## src/rtl/dnn_operand_sequencer.sv

```systemverilog
// dnn_operand_sequencer
// Initiator side of the DNN operand/result interface. It collects a serial
// stream of 32 operand words into the parallel x*/w* bus, pulses in_ready
// for one cycle, gathers the two DNN results on their own strobes, and
// offers the result set upstream through a valid/ready handshake.
// Words 28..31 of each stream are accepted and discarded; only the first 28
// words have operand registers.

module dnn_operand_sequencer #(
  parameter int WORD_W  = 5,
  parameter int OUT_W   = 17,
  parameter int TIMEOUT = 16
) (
  input  logic              clk,
  input  logic              rst,

  input  logic [WORD_W-1:0] s_data,
  input  logic              s_valid,
  output logic              s_ready,

  output logic [WORD_W-1:0] x0,
  output logic [WORD_W-1:0] x1,
  output logic [WORD_W-1:0] x2,
  output logic [WORD_W-1:0] x3,
  output logic [WORD_W-1:0] w04,
  output logic [WORD_W-1:0] w14,
  output logic [WORD_W-1:0] w24,
  output logic [WORD_W-1:0] w34,
  output logic [WORD_W-1:0] w05,
  output logic [WORD_W-1:0] w15,
  output logic [WORD_W-1:0] w25,
  output logic [WORD_W-1:0] w35,
  output logic [WORD_W-1:0] w06,
  output logic [WORD_W-1:0] w16,
  output logic [WORD_W-1:0] w26,
  output logic [WORD_W-1:0] w36,
  output logic [WORD_W-1:0] w07,
  output logic [WORD_W-1:0] w17,
  output logic [WORD_W-1:0] w27,
  output logic [WORD_W-1:0] w37,
  output logic [WORD_W-1:0] w48,
  output logic [WORD_W-1:0] w58,
  output logic [WORD_W-1:0] w68,
  output logic [WORD_W-1:0] w78,
  output logic [WORD_W-1:0] w49,
  output logic [WORD_W-1:0] w59,
  output logic [WORD_W-1:0] w69,
  output logic [WORD_W-1:0] w79,

  output logic              in_ready,
  input  logic [OUT_W-1:0]  out0,
  input  logic [OUT_W-1:0]  out1,
  input  logic              out0_ready,
  input  logic              out1_ready,

  output logic [OUT_W-1:0]  res0,
  output logic [OUT_W-1:0]  res1,
  output logic              res_timeout,
  output logic              res_valid,
  input  logic              res_ready
);

  localparam logic [1:0] ST_LOAD   = 2'd0;
  localparam logic [1:0] ST_FIRE   = 2'd1;
  localparam logic [1:0] ST_WAIT   = 2'd2;
  localparam logic [1:0] ST_RESULT = 2'd3;

  localparam int N_OPS = 28;
  localparam int TW    = (TIMEOUT > 1) ? $clog2(TIMEOUT) : 1;
  localparam logic [TW-1:0] T_LAST = TW'(TIMEOUT - 1);

  logic [1:0]        state;
  logic [1:0]        state_nx;
  logic [4:0]        word_cnt;
  logic [TW-1:0]     wait_cnt;
  logic [WORD_W-1:0] ops [N_OPS];
  logic              got0;
  logic              got1;

  logic accept;
  logic last_word;
  logic cap_en;
  logic cap0;
  logic cap1;
  logic complete;
  logic timed_out;
  logic handshake;

  // Handshake and capture qualifiers shared by the state and datapath logic.
  assign s_ready   = (state == ST_LOAD) && !rst;
  assign accept    = s_valid && s_ready;
  assign last_word = accept && (word_cnt == 5'd31);
  assign cap_en    = (state == ST_FIRE) || (state == ST_WAIT);
  assign cap0      = cap_en && out0_ready;
  assign cap1      = cap_en && out1_ready;
  assign complete  = (got0 || cap0) && (got1 || cap1);
  assign timed_out = (state == ST_WAIT) && !complete && (wait_cnt == T_LAST);
  assign handshake = (state == ST_RESULT) && res_valid && res_ready;

  // Next-state selection; FIRE lasts exactly one cycle.
  always_comb begin
    state_nx = state;
    case (state)
      ST_LOAD:   if (last_word) state_nx = ST_FIRE;
      ST_FIRE:   state_nx = ST_WAIT;
      ST_WAIT:   if (complete || timed_out) state_nx = ST_RESULT;
      ST_RESULT: if (handshake) state_nx = ST_LOAD;
      default:   state_nx = ST_LOAD;
    endcase
  end

  // State register.
  always_ff @(posedge clk or posedge rst) begin
    if (rst) state <= ST_LOAD;
    else     state <= state_nx;
  end

  // Word counter picks the destination register; it wraps to 0 after word 31.
  always_ff @(posedge clk or posedge rst) begin
    if (rst)            word_cnt <= '0;
    else if (handshake) word_cnt <= '0;
    else if (accept)    word_cnt <= word_cnt + 5'd1;
  end

  // Wait-cycle counter: zero outside WAIT, so it starts at 0 on entry.
  always_ff @(posedge clk or posedge rst) begin
    if (rst)                   wait_cnt <= '0;
    else if (state == ST_WAIT) wait_cnt <= wait_cnt + TW'(1);
    else                       wait_cnt <= '0;
  end

  // Operand registers: each one loads only when its own word is accepted and
  // otherwise holds, so the DNN may sample them late.
  always_ff @(posedge clk or posedge rst) begin
    if (rst) begin
      for (int i = 0; i < N_OPS; i++) ops[i] <= '0;
    end else begin
      for (int i = 0; i < N_OPS; i++) begin
        if (accept && (word_cnt == 5'(i))) ops[i] <= s_data;
      end
    end
  end

  // Start pulse to the DNN, high for exactly the FIRE cycle.
  always_ff @(posedge clk or posedge rst) begin
    if (rst) in_ready <= 1'b0;
    else     in_ready <= last_word;
  end

  // Result set is valid for the whole time the FSM sits in RESULT.
  always_ff @(posedge clk or posedge rst) begin
    if (rst) res_valid <= 1'b0;
    else     res_valid <= (state_nx == ST_RESULT);
  end

  // Result capture; on timeout any result that never arrived is forced to 0
  // so a stale value from an earlier transaction is never reported.
  always_ff @(posedge clk or posedge rst) begin
    if (rst) begin
      res0        <= '0;
      res1        <= '0;
      got0        <= 1'b0;
      got1        <= 1'b0;
      res_timeout <= 1'b0;
    end else if (handshake) begin
      got0        <= 1'b0;
      got1        <= 1'b0;
      res_timeout <= 1'b0;
    end else begin
      if (cap0) begin
        res0 <= out0;
        got0 <= 1'b1;
      end
      if (cap1) begin
        res1 <= out1;
        got1 <= 1'b1;
      end
      if (timed_out) begin
        res_timeout <= 1'b1;
        if (!got0 && !cap0) res0 <= '0;
        if (!got1 && !cap1) res1 <= '0;
      end
    end
  end

  // Operand bus in stream order.
  assign x0  = ops[0];
  assign x1  = ops[1];
  assign x2  = ops[2];
  assign x3  = ops[3];
  assign w04 = ops[4];
  assign w14 = ops[5];
  assign w24 = ops[6];
  assign w34 = ops[7];
  assign w05 = ops[8];
  assign w15 = ops[9];
  assign w25 = ops[10];
  assign w35 = ops[11];
  assign w06 = ops[12];
  assign w16 = ops[13];
  assign w26 = ops[14];
  assign w36 = ops[15];
  assign w07 = ops[16];
  assign w17 = ops[17];
  assign w27 = ops[18];
  assign w37 = ops[19];
  assign w48 = ops[20];
  assign w58 = ops[21];
  assign w68 = ops[22];
  assign w78 = ops[23];
  assign w49 = ops[24];
  assign w59 = ops[25];
  assign w69 = ops[26];
  assign w79 = ops[27];

endmodule

```

## config.mk

```make
export PLATFORM = asap7
export DESIGN_NAME = dnn_operand_sequencer
export DESIGN_NICKNAME = d
export VERILOG_FILES = /design/src/rtl/dnn_operand_sequencer.sv
export SDC_FILE = /design/constraint.sdc
export NUM_CORES = 1
export LEC_CHECK = 0
export ABC_AREA = 1
export BUFFER_PORTS_ARGS = -buffer_cell BUFx2_ASAP7_75t_R
export CORE_UTILIZATION = 51
export CORNER = BC
export CTS_BUF_LIST = BUFx4_ASAP7_75t_R BUFx8_ASAP7_75t_R BUFx16f_ASAP7_75t_R
export CTS_CLUSTER_DIAMETER = 25
export DETAILED_ROUTE_END_ITERATION = 8
export GPL_TIMING_DRIVEN = 0
export PLACE_DENSITY = 0.79
export SLEW_MARGIN = 20
export SYNTH_ARGS = -nofsm -noshare
export SYNTH_HDL_FRONTEND = slang
export SYNTH_SLANG_ARGS = --single-unit
```

## constraint.sdc

```tcl
# times in ps, capacitances in fF
create_clock -name clk -period 420 [get_ports clk]
set_input_delay 63 -clock clk [delete_from_list [all_inputs] [get_ports clk]]
set_output_delay 63 -clock clk [all_outputs]
set_load 1 [all_outputs]
```

**After elaboration in Yosys (flattened, before gate mapping)**

Cells that the tools add are included.

- Register bits: 190
- Output and inout bits: 178

- Equal/unequal tests: 33
- Reduce and logical (&&, ||, !) cells: 56
- Add/subtract/negate cells: 2
- Mux-type cells: 19

Operators with widths:

| operator | count |
|---|---|
| $mux W17 | 6 |
| $eq A5 B5 Y1 const B | 13 |
| $eq A5 B4 Y1 const B | 8 |
| $logic_and A1 B1 Y1 | 40 |
| $eq A5 B3 Y1 const B | 4 |
| $eq A5 B2 Y1 const B | 2 |
| $mux W5 | 2 |
| $pmux W2 S4 | 1 |
| $reduce_bool A2 Y1 | 4 |
| $eq A2 B2 Y1 const B | 3 |
| $logic_not A1 Y1 | 6 |
| $mux W1 | 6 |
| $mux W2 | 3 |
| $add A5 B1 Y5 const B | 1 |
| $eq A5 B1 Y1 const B | 1 |
| $logic_not A5 Y1 | 1 |
| $add A4 B1 Y4 const B | 1 |
| $eq A4 B4 Y1 const B | 1 |
| $logic_or A1 B1 Y1 | 4 |
| $mux W4 | 1 |
| $eq A2 B1 Y1 const B | 1 |
| $logic_not A2 Y1 | 1 |

**Logic depth before layout (Yosys ltp)**

Gate-level depths: netlist (run 1).

- Depth in word-level cells: 12
- Gate-level depth with buffers: 7

**Worst setup path after synthesis (run 1)**

OpenSTA, ideal clock, no wires.

- Path type: register to register
- Start point: register state[0]
- End point: register res0[0]
- Period minus slack after synthesis: 195.5 ps
- Data required time: 405.2 ps
- Path slack: 224.5 ps
- Stages on the path, launching flop included: 7
- Arrival: 180.7 ps
- Path buffers: 1
- Setup time: 14.8 ps
- Path through: DFFASRHQNx1 > XOR2x2 > NAND2x2 > NAND2x2 > NOR2x2 > BUFx12f > NOR2x2

- Word-level cells in the longest chain between the ends: 9

RTL lines:

| what | line | source |
|---|---|---|
| start, declared | 72 | `logic [1:0] state;` |
| start signal, assigned | 115 | `else state <= state_nx;` |
| $eq A2 B1 Y1 or $eq A2 B2 Y1 (tied branches) | 93, 97 |  |
| $logic_or A1 B1 Y1 | 93 | `assign cap_en = (state == ST_FIRE) \|\| (state == ST_WAIT);` |
| $logic_and A1 B1 Y1 (on tied branches) | 94, 95 |  |
| $logic_or A1 B1 Y1 | 96 | `assign complete = (got0 \|\| cap0) && (got1 \|\| cap1);` |
| $logic_and A1 B1 Y1 | 96 |  |
| $logic_not A1 Y1 | 97 | `assign timed_out = (state == ST_WAIT) && !complete && (wait_cnt == T_LAST);` |
| $logic_and A1 B1 Y1 (2 in series) | 97 |  |
| $mux W17 | 178 | `if (timed_out) begin` |
| end signal, assigned | 171 | `res0 <= out0;` |
| end, declared | 56 | `output logic [OUT_W-1:0] res0,` |

Parallel ways exist; a longest one is shown, timed or not.
A chain may end at the register's enable or synchronous reset.

**Final worst setup path (run 1)**

- Start point: register state[0]
- End point: output port s_ready

- Word-level cells in the longest chain between the ends: 2

RTL lines:

| what | line | source |
|---|---|---|
| $logic_not A2 Y1 | 90 | `assign s_ready = (state == ST_LOAD) && !rst;` |
| $logic_and A1 B1 Y1 | 90 |  |
| end, declared | 19 | `output logic s_ready,` |

Every way passes these cells.

==> flow_summary.html, run 1 <==
<table>
<tr><th>Metric</th><th>Value</th></tr>
<tr><th colspan="2">Setup path</th></tr>
<tr><td>Startpoint type of the worst setup path</td><td>register</td></tr>
<tr><td>Largest fanout of any net on the critical path</td><td>6</td></tr>
<tr><td>Category of the worst setup path capture point</td><td>primary output</td></tr>
<tr><td>Critical path class</td><td>register to primary output</td></tr>
<tr><td>Data arrival, critical path</td><td>201 ps</td></tr>
<tr><td>Required time of the worst setup path</td><td>357 ps</td></tr>
<tr><th colspan="2">Power</th></tr>
<tr><td>Cell Int Power</td><td>1.51 mW</td></tr>
<tr><td>Switching power as a share of total power</td><td>39.3%</td></tr>
<tr><td>Fraction of power consumed by combinational cells</td><td>37.6%</td></tr>
<tr><td>Net switching power</td><td>0.978 mW</td></tr>
<tr><td>PnR Total Power</td><td>2.49 mW</td></tr>
<tr><td>Portion of total power attributed to sequential cells</td><td>33.0%</td></tr>
<tr><td>Power per cell area</td><td>13,900 nW/µm²</td></tr>
<tr><td>Clock share of power</td><td>29.5%</td></tr>
<tr><td>Leak Pwr</td><td>86.4 nW</td></tr>
<tr><td>Peak supply drop</td><td>9.98 mV</td></tr>
<tr><th colspan="2">Global routing</th></tr>
<tr><td>Number of global-route vias before repair</td><td>9,540</td></tr>
<tr><td>Total gr overflow</td><td>0</td></tr>
<tr><td>Wire length of the first global-routing pass</td><td>4940 µm</td></tr>
<tr><td>Overall global routing resource usage</td><td>11.2%</td></tr>
<tr><td>Maximum number of pins on one net before global-route repair</td><td>79</td></tr>
<tr><th colspan="2">Synthesis</th></tr>
<tr><td>Number of register bits inferred by synthesis</td><td>190</td></tr>
<tr><td>Number of warnings printed during yosys synthesis</td><td>1</td></tr>
<tr><td>Synth top area share</td><td>51.0%</td></tr>
<tr><td>Library cell occupying the most area in the post-synthesis netlist</td><td>DFFASRHQNx1</td></tr>
<tr><td>Combined area of all synthesized cells</td><td>141 µm²</td></tr>
<tr><td>Largest cells by area after synthesis</td><td>DFFASRHQNx1 51%, AOI21x1 21%, INVx1 6.1%</td></tr>
<tr><td>Portion of the post-synthesis area used by sequential elements</td><td>51.0%</td></tr>
<tr><td>Synth unique cells</td><td>26</td></tr>
<tr><td>Avg Synthesized Cell Area</td><td>0.149 µm²</td></tr>
<tr><td>Synthesized netlist cell count</td><td>948</td></tr>
<tr><th colspan="2">Clock network</th></tr>
<tr><td>Clock Latency Late Sink</td><td>81 ps</td></tr>
<tr><td>Clock-pin slew of the registers on the worst-case setup and hold paths</td><td>16 ps</td></tr>
<tr><td>Cell chosen for the clock root</td><td>BUFx4</td></tr>
<tr><td>TritonCTS Buffers</td><td>17</td></tr>
<tr><td>Maximum clock path buffer count</td><td>2</td></tr>
<tr><td>Setup Fix Bufs, Post-CTS</td><td>0</td></tr>
<tr><td>Clock net sink count</td><td>190</td></tr>
<tr><td>CTS HTree Levels</td><td>4</td></tr>
<tr><td>TritonCTS clock tree</td><td>done</td></tr>
<tr><th colspan="2">STA</th></tr>
<tr><td>Final Max Slew Viols</td><td>0</td></tr>
<tr><td>Setup slack after layout</td><td>156 ps</td></tr>
<tr><td>Headroom to the max-slew limit</td><td>51.1%</td></tr>
<tr><td>Achievable frequency</td><td>3790 MHz</td></tr>
<tr><td>Pin slew with the least headroom to its limit</td><td>156 ps</td></tr>
<tr><td>Share of the clock period used by the worst path</td><td>62.9%</td></tr>
<tr><td>Final-report hold violation count</td><td>0</td></tr>
<tr><td>Worst-case clock skew</td><td>6.10 ps</td></tr>
<tr><td>Unrepaired setup endpoints after global routing</td><td>no</td></tr>
<tr><td>Setup tns final</td><td>0 ps</td></tr>
<tr><td>Final critical-path required period</td><td>264 ps</td></tr>
<tr><td>Final-report setup violation count</td><td>0</td></tr>
<tr><th colspan="2">Die</th></tr>
<tr><td>Die Footprint</td><td>347 µm²</td></tr>
<tr><td>Die height</td><td>18.6 µm</td></tr>
<tr><td>Area of the core region</td><td>273 µm²</td></tr>
<tr><td>I/O pin total</td><td>223</td></tr>
<tr><td>Die X</td><td>18.6 µm</td></tr>
<tr><td>Initial cell density of the core</td><td>51.7%</td></tr>
<tr><td>Cell row count</td><td>61</td></tr>
<tr><th colspan="2">Cells and area</th></tr>
<tr><td>Count of antenna diodes in the layout</td><td>0</td></tr>
<tr><td>Registers with the most flip-flops</td><td>res0 (17), res1 (17)</td></tr>
<tr><td>NumNets Final</td><td>1,424</td></tr>
<tr><td>Signed area change from the synthesized netlist to the final layout</td><td>26.5%</td></tr>
<tr><td>Filler cell count</td><td>1,383</td></tr>
<tr><td>Proportion of layout cells with a drive suffix above 1</td><td>26.7%</td></tr>
<tr><th colspan="2">Route</th></tr>
<tr><td>Detail Route M3 WL</td><td>1580 µm</td></tr>
<tr><td>Residual DRC count</td><td>0</td></tr>
<tr><td>Detailed-route vias per instance</td><td>6.71</td></tr>
<tr><td>Antenna Violating Nets Remaining</td><td>0</td></tr>
<tr><td>M2 wire length</td><td>1020 µm</td></tr>
<tr><td>Initial drt markers</td><td>231</td></tr>
<tr><td>Total wirelength of the detailed-routed design</td><td>3140 µm</td></tr>
<tr><td>Sum of M4 wire segment lengths after detailed routing</td><td>417 µm</td></tr>
<tr><td>First-pass DRT Iterations</td><td>4</td></tr>
<tr><td>Average routed wire per standard cell</td><td>2.07 µm</td></tr>
<tr><td>Via count</td><td>10.2k</td></tr>
<tr><th colspan="2">Worst hold path</th></tr>
<tr><td>Type of the most critical hold path</td><td>input port to async pin</td></tr>
<tr><th colspan="2">Run status</th></tr>
<tr><td>Result of the run</td><td>completed</td></tr>
<tr><th colspan="2">Placed design</th></tr>
<tr><td>Final weighted congestion in routability-driven placement</td><td>0.561</td></tr>
<tr><td>Placement Setup Slack</td><td>204 ps</td></tr>
<tr><td>Port bufs</td><td>217</td></tr>
<tr><td>Dpl hpwl</td><td>2400 µm</td></tr>
<tr><th colspan="2">Run</th></tr>
<tr><td>Number of max-cap violations</td><td>0</td></tr>
</table>
[routing by layer]
| metal | vias to the layer above | track usage, % | share of wire [%] |
|---|---|---|---|
| M4 | 152 | 3.79 | 13 |
| M2 | 5582 | 25.5 | 32 |
| M3 | 804 | 22.8 | 50 |
| M1 | 3624 | - | - |
| M5 | 0 | 3.02 | 3.9 |
| M6 | 0 | 0 | 0 |
| M7 | - | 0 | 0 |
[synth_stat cells, drive strengths merged]
master / instances
AND2: 14
NAND2: 22
AO21: 35
NAND3: 4
OR2: 1
OA211: 1
NOR3: 16
DFFASRHQN: 190
TIEHI: 1
BUF: 56
INV: 203
OA21: 2
NOR2: 102
XOR2: 1
OAI21: 11
AND3: 32
AOI22: 1
AOI21: 256
[logic make-up (layout without fill, tap and decap cells)]
| kind of cell | Yosys count | in the layout | share of synthesized area (%) |
|---|---|---|---|
| and+or+nand+nor | 191 | 191 | 14.5 |
| other | 1 | 190 | 0.0310 |
| xor gates and xnor gates | 1 | 1 | 0.114 |
| DFF | 190 | 190 | 51.0 |
| AOI/OAI and AO/OA | 306 | 306 | 24.6 |
| buffers and inverters | 259 | 514 | 9.78 |
[power by group through the flow]
stage / Clock [mW] / Combinational [mW] / Sequential, mW
floorplan: 0 / 0.684 / 0.825
global placement: 0 / 0.921 / 0.833
detailed placement: 0 / 0.935 / 0.833
CTS: 0.738 / 0.938 / 0.821
global route: 0.759 / 0.983 / 0.829
finish: 0.733 / 0.934 / 0.820
[final cells by class]
type	instances	area, µm²	area share, %
Clock inverter	15	3.50	1.96
Tie cell	190	8.31	4.66
Timing Repair Buffer	223	16.8	9.38
Clock buffer	17	5.23	2.93
Sequential cell	190	72.0	40.3
Buffer	56	4.86	2.72
Multi-Input combinational cell	498	55.3	31.0
Inverter	203	9.01	5.05
Tap cell	122	3.56	1.99
[per-stage QoR]
step	hold WS (ps)	area, µm²	util [%]	instances
2_1_floorplan	45.0	149	-	1137
3_3_place_gp	44.5	169	61.8	1476
3_5_place_dp	44.8	169	62.1	1478
4_1_cts	0.0821	178	65.3	1510
5_1_grt	0.163	179	65.4	1514
6_report	1.98	179	65.4	1514
[critical path, stage by stage, from the launching register on]
cell and delay, ps:
DFFASRHQNx1 61, NAND2x2 25, NOR2x2 16, BUFx2 19
[cells in the final DEF, fill, tap and decap left out, drive strengths merged]
cell type  instances
CKINVDC            9
NAND3              4
AND2              14
NAND2             22
AND3              32
OAI21             11
NOR3              16
TIEHI            190
AOI22              1
NOR2             102
OA211              1
AO21              35
XOR2               1
OR2                1
INV              209
AOI21            256
DFFASRHQN        190
BUF              296
OA21               2
[worst paths after layout]
check | startpoint | end | slack, ps | cells past startpoint
setup reg to reg | state[0]$_DFF_PP0_ | res0[4]$_DFFE_PP0N_ | 202 | 6
max in group asynchronous | rst | w24[3]$_DFFE_PP0P_ | 313 | 3
setup / recovery | state[0]$_DFF_PP0_ | s_ready | 156 | 3
hold / removal | rst | w26[4]$_DFFE_PP0P_ | 2 | 2
min in group clk | s_data[0] | w06[0]$_DFFE_PP0P_ | 2 | 3
hold reg to reg | w36[1]$_DFFE_PP0P_ | w36[1]$_DFFE_PP0P_ | 45 | 3
[what timing repair did]
item                                   in CTS  in global routing
hold buffers                                0                  4
resized for setup                           0                  0
setup endpoints to repair                   0                  0
endpoints found under the hold margin       0                  7
Note: power is estimated with default switching activity, not from simulation.
==> run 2, diff against run 1 <==
Settings changed: CORE_UTILIZATION 51 to 56, PLACE_DENSITY 0.79 to 0.82.
Clock period 420 ps to 260 ps, I/O delays scaled along.
==> run 2 against run 1 <==
Design area increased by 3.6%; cell count is 5.7% higher; first-iteration DRC count grew 18%; worst hold slack got worse by 0.27 ps; global-route usage rose by 1.2 points; clock skew rose by 4.2 ps; worst setup slack worse by 140 ps; count of clock-buffer cells in the layout grew 2; via count is 4.5% higher; wire length rose by 3.1%; combinational power up 67%.
==> flow_summary.html, run 2 (same netlist as run 1, synthesis figures left out) <==
<table>
<tr><th>Metric</th><th>Value</th></tr>
<tr><th colspan="2">Die</th></tr>
<tr><td>Area of the core region</td><td>248 µm² (-9.3%)</td></tr>
<tr><td>Initial cell density of the core</td><td>57.0% (+5.3 points)</td></tr>
<tr><td>I/O pin total</td><td>223 (unchanged)</td></tr>
<tr><td>Die X</td><td>17.9 µm (-4.1%)</td></tr>
<tr><td>Die Footprint</td><td>320 µm² (-8.0%)</td></tr>
<tr><td>Die height</td><td>17.9 µm (-4.1%)</td></tr>
<tr><td>Cell row count</td><td>58 (-4.9%)</td></tr>
<tr><th colspan="2">Route</th></tr>
<tr><td>Total wirelength of the detailed-routed design</td><td>3240 µm (+3.1%)</td></tr>
<tr><td>Detail Route M3 WL</td><td>1680 µm (+5.9%)</td></tr>
<tr><td>Average routed wire per standard cell</td><td>2.02 µm (-2.5%)</td></tr>
<tr><td>Residual DRC count</td><td>0 (unchanged)</td></tr>
<tr><td>Sum of M4 wire segment lengths after detailed routing</td><td>419 µm (+0.48%)</td></tr>
<tr><td>M2 wire length</td><td>1020 µm (+0.20%)</td></tr>
<tr><td>Antenna Violating Nets Remaining</td><td>0 (unchanged)</td></tr>
<tr><td>Via count</td><td>10.6k (+4.5%)</td></tr>
<tr><td>First-pass DRT Iterations</td><td>4 (unchanged)</td></tr>
<tr><td>Initial drt markers</td><td>272 (+18%)</td></tr>
<tr><td>Detailed-route vias per instance</td><td>6.63 (-1.2%)</td></tr>
<tr><th colspan="2">Global routing</th></tr>
<tr><td>Number of global-route vias before repair</td><td>9,917 (+4.0%)</td></tr>
<tr><td>Total gr overflow</td><td>0 (unchanged)</td></tr>
<tr><td>Maximum number of pins on one net before global-route repair</td><td>76 (-3.8%)</td></tr>
<tr><td>Overall global routing resource usage</td><td>12.4% (+1.2 points)</td></tr>
<tr><td>Wire length of the first global-routing pass</td><td>5090 µm (+3.0%)</td></tr>
<tr><th colspan="2">Power</th></tr>
<tr><td>Leak Pwr</td><td>90.5 nW (+4.8%)</td></tr>
<tr><td>PnR Total Power</td><td>4.08 mW (+64%)</td></tr>
<tr><td>Power per cell area</td><td>22,100 nW/µm² (+59%)</td></tr>
<tr><td>Peak supply drop</td><td>12.0 mV (+20%)</td></tr>
<tr><th colspan="2">Setup path</th></tr>
<tr><td>Number of cells traversed by the worst register-to-register path</td><td>7 (+1)</td></tr>
<tr><td>Crit path max-delay family</td><td>flip-flops</td></tr>
<tr><td>Reg-to-reg setup timing slack</td><td>35 ps (-166 ps)</td></tr>
<tr><td>Critical path class</td><td>register to primary output</td></tr>
<tr><td>Start of the worst register-to-register path</td><td>word_cnt[1]$_DFFE_PP0P_</td></tr>
<tr><td>Count of buffer and inverter cells on the critical path</td><td>1 (unchanged)</td></tr>
<tr><td>Cell at the slowest stage of the critical path</td><td>DFFASRHQNx1</td></tr>
<tr><td>Startpoint type of the worst setup path</td><td>register</td></tr>
<tr><td>Capture point of the worst reg-to-reg path</td><td>w59[0]$_DFFE_PP0P_</td></tr>
<tr><td>Data arrival, critical path</td><td>203 ps (+2 ps)</td></tr>
<tr><td>Largest fanout of any net on the critical path</td><td>6 (unchanged)</td></tr>
<tr><td>Required time of the worst setup path</td><td>221 ps (-136 ps)</td></tr>
<tr><td>Chain of cells forming the critical path</td><td>NAND2x2, NOR2x2, BUFx2</td></tr>
<tr><td>Category of the worst setup path capture point</td><td>primary output</td></tr>
<tr><td>Delay contributed by the slowest stage of the critical path</td><td>60 ps (about the same)</td></tr>
<tr><th colspan="2">Clock network</th></tr>
<tr><td>Cell chosen for the clock root</td><td>BUFx4</td></tr>
<tr><td>TritonCTS clock tree</td><td>done</td></tr>
<tr><td>Maximum clock path buffer count</td><td>2 (unchanged)</td></tr>
<tr><td>Clock-pin slew of the registers on the worst-case setup and hold paths</td><td>15 ps (about the same)</td></tr>
<tr><td>Clock net sink count</td><td>190 (unchanged)</td></tr>
<tr><td>Clock Latency Late Sink</td><td>83 ps (+3 ps)</td></tr>
<tr><td>CTS HTree Levels</td><td>4 (unchanged)</td></tr>
<tr><td>Resized Gates After CTS</td><td>0 (unchanged)</td></tr>
<tr><td>TritonCTS Buffers</td><td>17 (unchanged)</td></tr>
<tr><th colspan="2">STA</th></tr>
<tr><td>Setup slack after layout</td><td>18.2 ps (-138 ps)</td></tr>
<tr><td>Setup tns final</td><td>0 ps (unchanged)</td></tr>
<tr><td>Final-report setup violation count</td><td>0 (unchanged)</td></tr>
<tr><td>Final critical-path required period</td><td>242 ps</td></tr>
<tr><td>Headroom to the max-slew limit</td><td>56.9% (+5.8 points)</td></tr>
<tr><td>Pin slew with the least headroom to its limit</td><td>138 ps (-18.5 ps)</td></tr>
<tr><td>Achievable frequency</td><td>4140 MHz</td></tr>
<tr><td>Worst-case clock skew</td><td>10.3 ps (+4.25 ps)</td></tr>
<tr><td>Unrepaired setup endpoints after global routing</td><td>no</td></tr>
<tr><td>Share of the clock period used by the worst path</td><td>93.0%</td></tr>
<tr><td>Final-report hold violation count</td><td>0 (unchanged)</td></tr>
<tr><td>Final Max Slew Viols</td><td>0 (unchanged)</td></tr>
<tr><th colspan="2">Cells and area</th></tr>
<tr><td>NumNets Final</td><td>1,517 (+6.5%)</td></tr>
<tr><td>Most common cell after layout, fill and taps aside</td><td>BUFx2</td></tr>
<tr><td>Signed area change from the synthesized netlist to the final layout</td><td>31.0%</td></tr>
<tr><td>Area of the multi-input gates</td><td>55.3 µm² (unchanged)</td></tr>
<tr><td>Proportion of layout cells with a drive suffix above 1</td><td>31.2% (+4.6 points)</td></tr>
<tr><td>Final instance area</td><td>185 µm² (+3.6%)</td></tr>
<tr><td>Most used cells in the layout excluding fill and tap cells</td><td>345 x BUFx2, 256 x AOI21x1, 197 x INVx1</td></tr>
<tr><td>Register area</td><td>72.0 µm² (unchanged)</td></tr>
<tr><td>Registers with the most flip-flops</td><td>res0 (17), res1 (17)</td></tr>
<tr><td>Count of antenna diodes in the layout</td><td>0 (unchanged)</td></tr>
<tr><td>Filler cell count</td><td>1,184 (-14%)</td></tr>
<tr><th colspan="2">Placed design</th></tr>
<tr><td>Area post-placement</td><td>169 µm² (-0.10%)</td></tr>
<tr><td>Placement Setup Slack</td><td>50.2 ps (-154 ps)</td></tr>
<tr><td>Port bufs</td><td>217 (unchanged)</td></tr>
<tr><td>Final weighted congestion in routability-driven placement</td><td>0.561 (about the same)</td></tr>
<tr><td>Dpl hpwl</td><td>2320 µm (-3.6%)</td></tr>
<tr><th colspan="2">Worst hold path</th></tr>
<tr><td>Type of the most critical hold path</td><td>input port to register</td></tr>
<tr><td>End point of the worst hold path</td><td>w16[1]$_DFFE_PP0P_</td></tr>
<tr><td>Depth of the worst hold-timing path</td><td>5</td></tr>
<tr><td>Critical hold path startpoint</td><td>s_data[1]</td></tr>
<tr><th colspan="2">Run status</th></tr>
<tr><td>Result of the run</td><td>completed</td></tr>
<tr><th colspan="2">Run</th></tr>
<tr><td>Number of max-cap violations</td><td>0 (unchanged)</td></tr>
</table>
[run 2: cell count changes in the layout (fill, tap and decap cells not counted)]
| cell | before | now |
|---|---|---|
| CKINVDCx8 | 3 | 0 |
| INVx3 | 2 | 1 |
| CKINVDCx5p33 | 2 | 3 |
| BUFx8 | 0 | 2 |
| INVx5 | 3 | 4 |
| BUFx2 | 252 | 345 |
[run 2: metal layers]
metal	GRT usage, %	share of wire (%)	vias up
M4	4.07	13	161
M6	0	0	2
M5	3.36	3.6	2
M3	26.0	52	859
M1	-	-	3810
M7	0	0.062	-
M2	27.5	32	5781
[run 2: power breakdown]
part	internal (mW)	switching [mW]
Clock	0.680	0.515
Combinational	0.623	0.938
Sequential	1.19	0.134
[run 2: metrics by stage]
step                      hold slack [ps]  utilization, %  instances
after floorplan                      45.0               -       1137
after global placement               44.6            68.1       1470
after detailed placement             44.7            68.3       1472
after CTS                            1.59            74.5       1598
after global routing                0.169            74.6       1601
final                                1.71            74.6       1601
[run 2: layout make-up]
cell class	instances	area share, %
timing repair buffer	316	12.7
sequential	190	39.0
tap	116	1.83
clock inverter	13	1.56
clock buffer	19	3.02
tie	190	4.50
inverter	203	4.87
multi-input combinational	498	29.9
buffer	56	2.63
[run 2: worst max path at each step]
stage | end | startpoint | depth (start not counted)
2_1_floorplan | got0$_DFFE_PP0P_ | rst | 1
3_3_place_gp | w34[0]$_DFFE_PP0P_ | rst | 2
3_5_place_dp | w15[1]$_DFFE_PP0P_ | word_cnt[1]$_DFFE_PP0P_ | 7
4_1_cts | s_ready | state[0]$_DFF_PP0_ | 3
5_1_grt | s_ready | state[0]$_DFF_PP0_ | 3
6_report | s_ready | state[0]$_DFF_PP0_ | 3
[run 2: worst reg2reg max path, stage delays in order, from the launching register on]
cell	delay, ps
DFFASRHQNx1	60
INVx1	18
NOR2x2	22
INVx2	27
NOR2x1	20
BUFx3	29
AOI21x1	15
AOI21x1	11
[run 2: repair_timing]
item | CTS | global route
endpoints found under the setup margin | 0 | 0
hold buffers | 94 | 3
setup buffers | 0 | 0
endpoints found under the hold margin | 118 | 6
==> run 3, diff against run 2 <==
Settings changed: CTS_BUF_LIST BUFx4_ASAP7_75t_R BUFx8_ASAP7_75t_R BUFx16f_ASAP7_75t_R to BUFx16f_ASAP7_75t_R.
Clock period 260 ps to 250 ps, I/O delays scaled along.
==> run 3 against run 2 <==
Worst setup slack improved by 8.7 ps; via count is 4.6% lower; non-clock buffer count shrank 97; clock skew grew 0.97 ps; register-to-register slack worse by 8 ps; combinational power about the same; cell count fell by 6.1%; global-route usage down 0.62 points; wire length decreased by 5.0%; critical path depth is 4 higher; flip-flop and latch count stayed put; sequential share of layout area up 1.6 points; critical path type is now register to register; largest power group unchanged.
==> flow_summary.html, run 3 (same netlist as run 1, synthesis figures left out) <==
<table>
<tr><th>Metric</th><th>Value</th></tr>
<tr><th colspan="2">Run status</th></tr>
<tr><td>Result of the run</td><td>completed</td></tr>
<tr><th colspan="2">Placed design</th></tr>
<tr><td>Port bufs</td><td>217 (unchanged)</td></tr>
<tr><td>Placement Setup Slack</td><td>40.2 ps (-10.0 ps)</td></tr>
<tr><td>DP Cell Count</td><td>1,472 (unchanged)</td></tr>
<tr><td>Area post-placement</td><td>169 µm² (unchanged)</td></tr>
<tr><td>Dpl hpwl</td><td>2320 µm (unchanged)</td></tr>
<tr><td>Final weighted congestion in routability-driven placement</td><td>0.561 (unchanged)</td></tr>
<tr><th colspan="2">Die</th></tr>
<tr><td>I/O pin total</td><td>223 (unchanged)</td></tr>
<tr><td>Die X</td><td>17.9 µm (unchanged)</td></tr>
<tr><td>Area of the core region</td><td>248 µm² (unchanged)</td></tr>
<tr><td>Die height</td><td>17.9 µm (unchanged)</td></tr>
<tr><td>Cell row count</td><td>58 (unchanged)</td></tr>
<tr><td>Initial cell density of the core</td><td>57.0% (unchanged)</td></tr>
<tr><td>Die Footprint</td><td>320 µm² (unchanged)</td></tr>
<tr><th colspan="2">Route</th></tr>
<tr><td>Sum of M4 wire segment lengths after detailed routing</td><td>403 µm (-3.8%)</td></tr>
<tr><td>M2 wire length</td><td>991 µm (-2.9%)</td></tr>
<tr><td>Residual DRC count</td><td>0 (unchanged)</td></tr>
<tr><td>Via count</td><td>10.1k (-4.6%)</td></tr>
<tr><td>Total wirelength of the detailed-routed design</td><td>3080 µm (-5.0%)</td></tr>
<tr><td>Detailed-route vias per instance</td><td>6.73 (+1.5%)</td></tr>
<tr><td>Average routed wire per standard cell</td><td>2.04 µm (+1.1%)</td></tr>
<tr><td>First-pass DRT Iterations</td><td>4 (unchanged)</td></tr>
<tr><td>Initial drt markers</td><td>253 (-7.0%)</td></tr>
<tr><td>Uppermost routed layer</td><td>M5</td></tr>
<tr><td>Antenna Violating Nets Remaining</td><td>0 (unchanged)</td></tr>
<tr><td>Detail Route M3 WL</td><td>1560 µm (-7.2%)</td></tr>
<tr><th colspan="2">Clock network</th></tr>
<tr><td>Clock-pin slew of the registers on the worst-case setup and hold paths</td><td>14 ps (about the same)</td></tr>
<tr><td>TritonCTS Buffers</td><td>17 (unchanged)</td></tr>
<tr><td>Cell chosen for the clock root</td><td>BUFx16f</td></tr>
<tr><td>Clock Latency Late Sink</td><td>53 ps (-31 ps)</td></tr>
<tr><td>TritonCTS clock tree</td><td>done</td></tr>
<tr><td>Maximum clock path buffer count</td><td>2 (unchanged)</td></tr>
<tr><td>Clock net sink count</td><td>190 (unchanged)</td></tr>
<tr><td>Resized Gates After CTS</td><td>0 (unchanged)</td></tr>
<tr><td>Count of hold-fix buffers inserted at cts</td><td>0 (-100%)</td></tr>
<tr><td>CTS HTree Levels</td><td>4 (unchanged)</td></tr>
<tr><td>Setup Fix Bufs, Post-CTS</td><td>0 (unchanged)</td></tr>
<tr><th colspan="2">Power</th></tr>
<tr><td>Peak supply drop</td><td>11.7 mV (-2.5%)</td></tr>
<tr><td>Leak Pwr</td><td>86.2 nW (-4.7%)</td></tr>
<tr><td>Power per cell area</td><td>23,400 nW/µm² (+5.7%)</td></tr>
<tr><td>PnR Total Power</td><td>4.15 mW (+1.7%)</td></tr>
<tr><th colspan="2">Setup path</th></tr>
<tr><td>Critical path class</td><td>register to register</td></tr>
<tr><td>Capture point of the worst reg-to-reg path</td><td>w59[4]$_DFFE_PP0P_</td></tr>
<tr><td>Start of the worst register-to-register path</td><td>word_cnt[1]$_DFFE_PP0P_</td></tr>
<tr><td>Most prevalent standard cell on the critical path</td><td>AOI21x1</td></tr>
<tr><td>Number of cells traversed by the worst register-to-register path</td><td>7 (unchanged)</td></tr>
<tr><td>Required time of the worst setup path</td><td>278 ps (+57 ps)</td></tr>
<tr><td>Delay contributed by the slowest stage of the critical path</td><td>59 ps (about the same)</td></tr>
<tr><td>Chain of cells forming the critical path</td><td>INVx1, NOR2x2, INVx2, NOR2x1, BUFx3, AOI21x1, AOI21x1</td></tr>
<tr><td>Category of the worst setup path capture point</td><td>register</td></tr>
<tr><td>Startpoint type of the worst setup path</td><td>register</td></tr>
<tr><td>Largest fanout of any net on the critical path</td><td>10 (+4)</td></tr>
<tr><td>Cell at the slowest stage of the critical path</td><td>DFFASRHQNx1</td></tr>
<tr><td>Data arrival, critical path</td><td>251 ps (+49 ps)</td></tr>
<tr><td>Reg-to-reg setup timing slack</td><td>27 ps (-8 ps)</td></tr>
<tr><th colspan="2">STA</th></tr>
<tr><td>Final Max Slew Viols</td><td>0 (unchanged)</td></tr>
<tr><td>Achievable frequency</td><td>4480 MHz</td></tr>
<tr><td>Setup slack after layout</td><td>26.9 ps (+8.68 ps)</td></tr>
<tr><td>Final Hold Slack</td><td>1.59 ps (-0.124 ps)</td></tr>
<tr><td>Setup tns final</td><td>0 ps (unchanged)</td></tr>
<tr><td>Worst-case clock skew</td><td>11.3 ps (+0.973 ps)</td></tr>
<tr><td>Share of the clock period used by the worst path</td><td>89.2%</td></tr>
<tr><td>Final-report hold violation count</td><td>0 (unchanged)</td></tr>
<tr><td>Headroom to the max-slew limit</td><td>58.7% (+1.8 points)</td></tr>
<tr><td>Final critical-path required period</td><td>223 ps</td></tr>
<tr><td>Final-report setup violation count</td><td>0 (unchanged)</td></tr>
<tr><td>Pin slew with the least headroom to its limit</td><td>132 ps (-5.86 ps)</td></tr>
<tr><td>Unrepaired setup endpoints after global routing</td><td>no</td></tr>
<tr><th colspan="2">Global routing</th></tr>
<tr><td>Wire length of the first global-routing pass</td><td>4840 µm (-5.0%)</td></tr>
<tr><td>Number of global-route vias before repair</td><td>9,326 (-6.0%)</td></tr>
<tr><td>Overall global routing resource usage</td><td>11.8% (-0.62 points)</td></tr>
<tr><td>Total gr overflow</td><td>0 (unchanged)</td></tr>
<tr><td>Maximum number of pins on one net before global-route repair</td><td>76 (unchanged)</td></tr>
<tr><th colspan="2">Cells and area</th></tr>
<tr><td>NumNets Final</td><td>1,420 (-6.4%)</td></tr>
<tr><td>Final core utilization</td><td>71.7% (-2.9 points)</td></tr>
<tr><td>Final instance area</td><td>178 µm² (-3.8%)</td></tr>
<tr><td>Registers with the most flip-flops</td><td>res0 (17), res1 (17)</td></tr>
<tr><td>Proportion of layout cells with a drive suffix above 1</td><td>26.4% (-4.8 points)</td></tr>
<tr><td>Final non-filler cell total</td><td>1,504 (-6.1%)</td></tr>
<tr><td>Count of antenna diodes in the layout</td><td>0 (unchanged)</td></tr>
<tr><td>Signed area change from the synthesized netlist to the final layout</td><td>26.0%</td></tr>
<tr><td>Most used cells in the layout excluding fill and tap cells</td><td>256 x AOI21x1, 248 x BUFx2, 197 x INVx1</td></tr>
<tr><td>Most common cell after layout, fill and taps aside</td><td>AOI21x1</td></tr>
<tr><th colspan="2">Run</th></tr>
<tr><td>Number of max-cap violations</td><td>0 (unchanged)</td></tr>
<tr><th colspan="2">Worst hold path</th></tr>
<tr><td>Type of the most critical hold path</td><td>input port to async pin</td></tr>
</table>
## run 3: cell types whose count changed in the layout (fill, tap and decap cells not counted)
cell	previous run	this run
BUFx16f	18	19
BUFx8	2	0
BUFx4	1	0
INVx2	6	8
BUFx2	345	248
## run 3: where the power goes
part / internal [mW] / leakage [nW] / switching, mW / total [mW]
combinational: 0.612 / 59.4 / 0.953 / 1.57
clock: 0.669 / 6.75 / 0.539 / 1.21
sequential: 1.24 / 20.1 / 0.137 / 1.38
## run 3: worst max path at each step
stage	cells past startpoint	start	to	slack, ps
CTS	7	word_cnt[1]$_DFFE_PP0P_	w59[4]$_DFFE_PP0P_	36
floorplan	1	rst	got0$_DFFE_PP0P_	38
detailed placement	7	word_cnt[1]$_DFFE_PP0P_	w15[1]$_DFFE_PP0P_	40
finish	7	word_cnt[1]$_DFFE_PP0P_	w59[4]$_DFFE_PP0P_	27
global placement	2	rst	w34[0]$_DFFE_PP0P_	-41
global route	7	word_cnt[1]$_DFFE_PP0P_	w59[0]$_DFFE_PP0P_	19
## run 3: metal layers
metal  GRT usage (%)  vias to the layer above
M7                 0                        -
M6                 0                        0
M5              3.55                        0
M4              4.07                      152
M3              23.8                      806
M2              26.7                     5549
M1                 -                     3616
## run 3: cell type report
| type | count | area, µm² |
|---|---|---|
| plain buffers | 56 | 4.86 |
| well taps | 116 | 3.38 |
| fillers | 1254 | 70.0 |
| multi-input cells | 498 | 55.3 |
| flip-flops and latches | 190 | 72.0 |
| tie cells | 190 | 8.31 |
| clock inverters | 15 | 3.00 |
| clock buffers | 17 | 5.45 |
| inverters | 203 | 9.01 |
| repair buffers | 219 | 16.5 |
## run 3: worst max-delay path, delay by kind of cell, from the launching register on
kind	cells	cell delay, ps
AO/OA/AOI/OAI	2	24
buffers and inverters	3	70
flip-flops	1	59
AND/OR/NAND/NOR	2	41
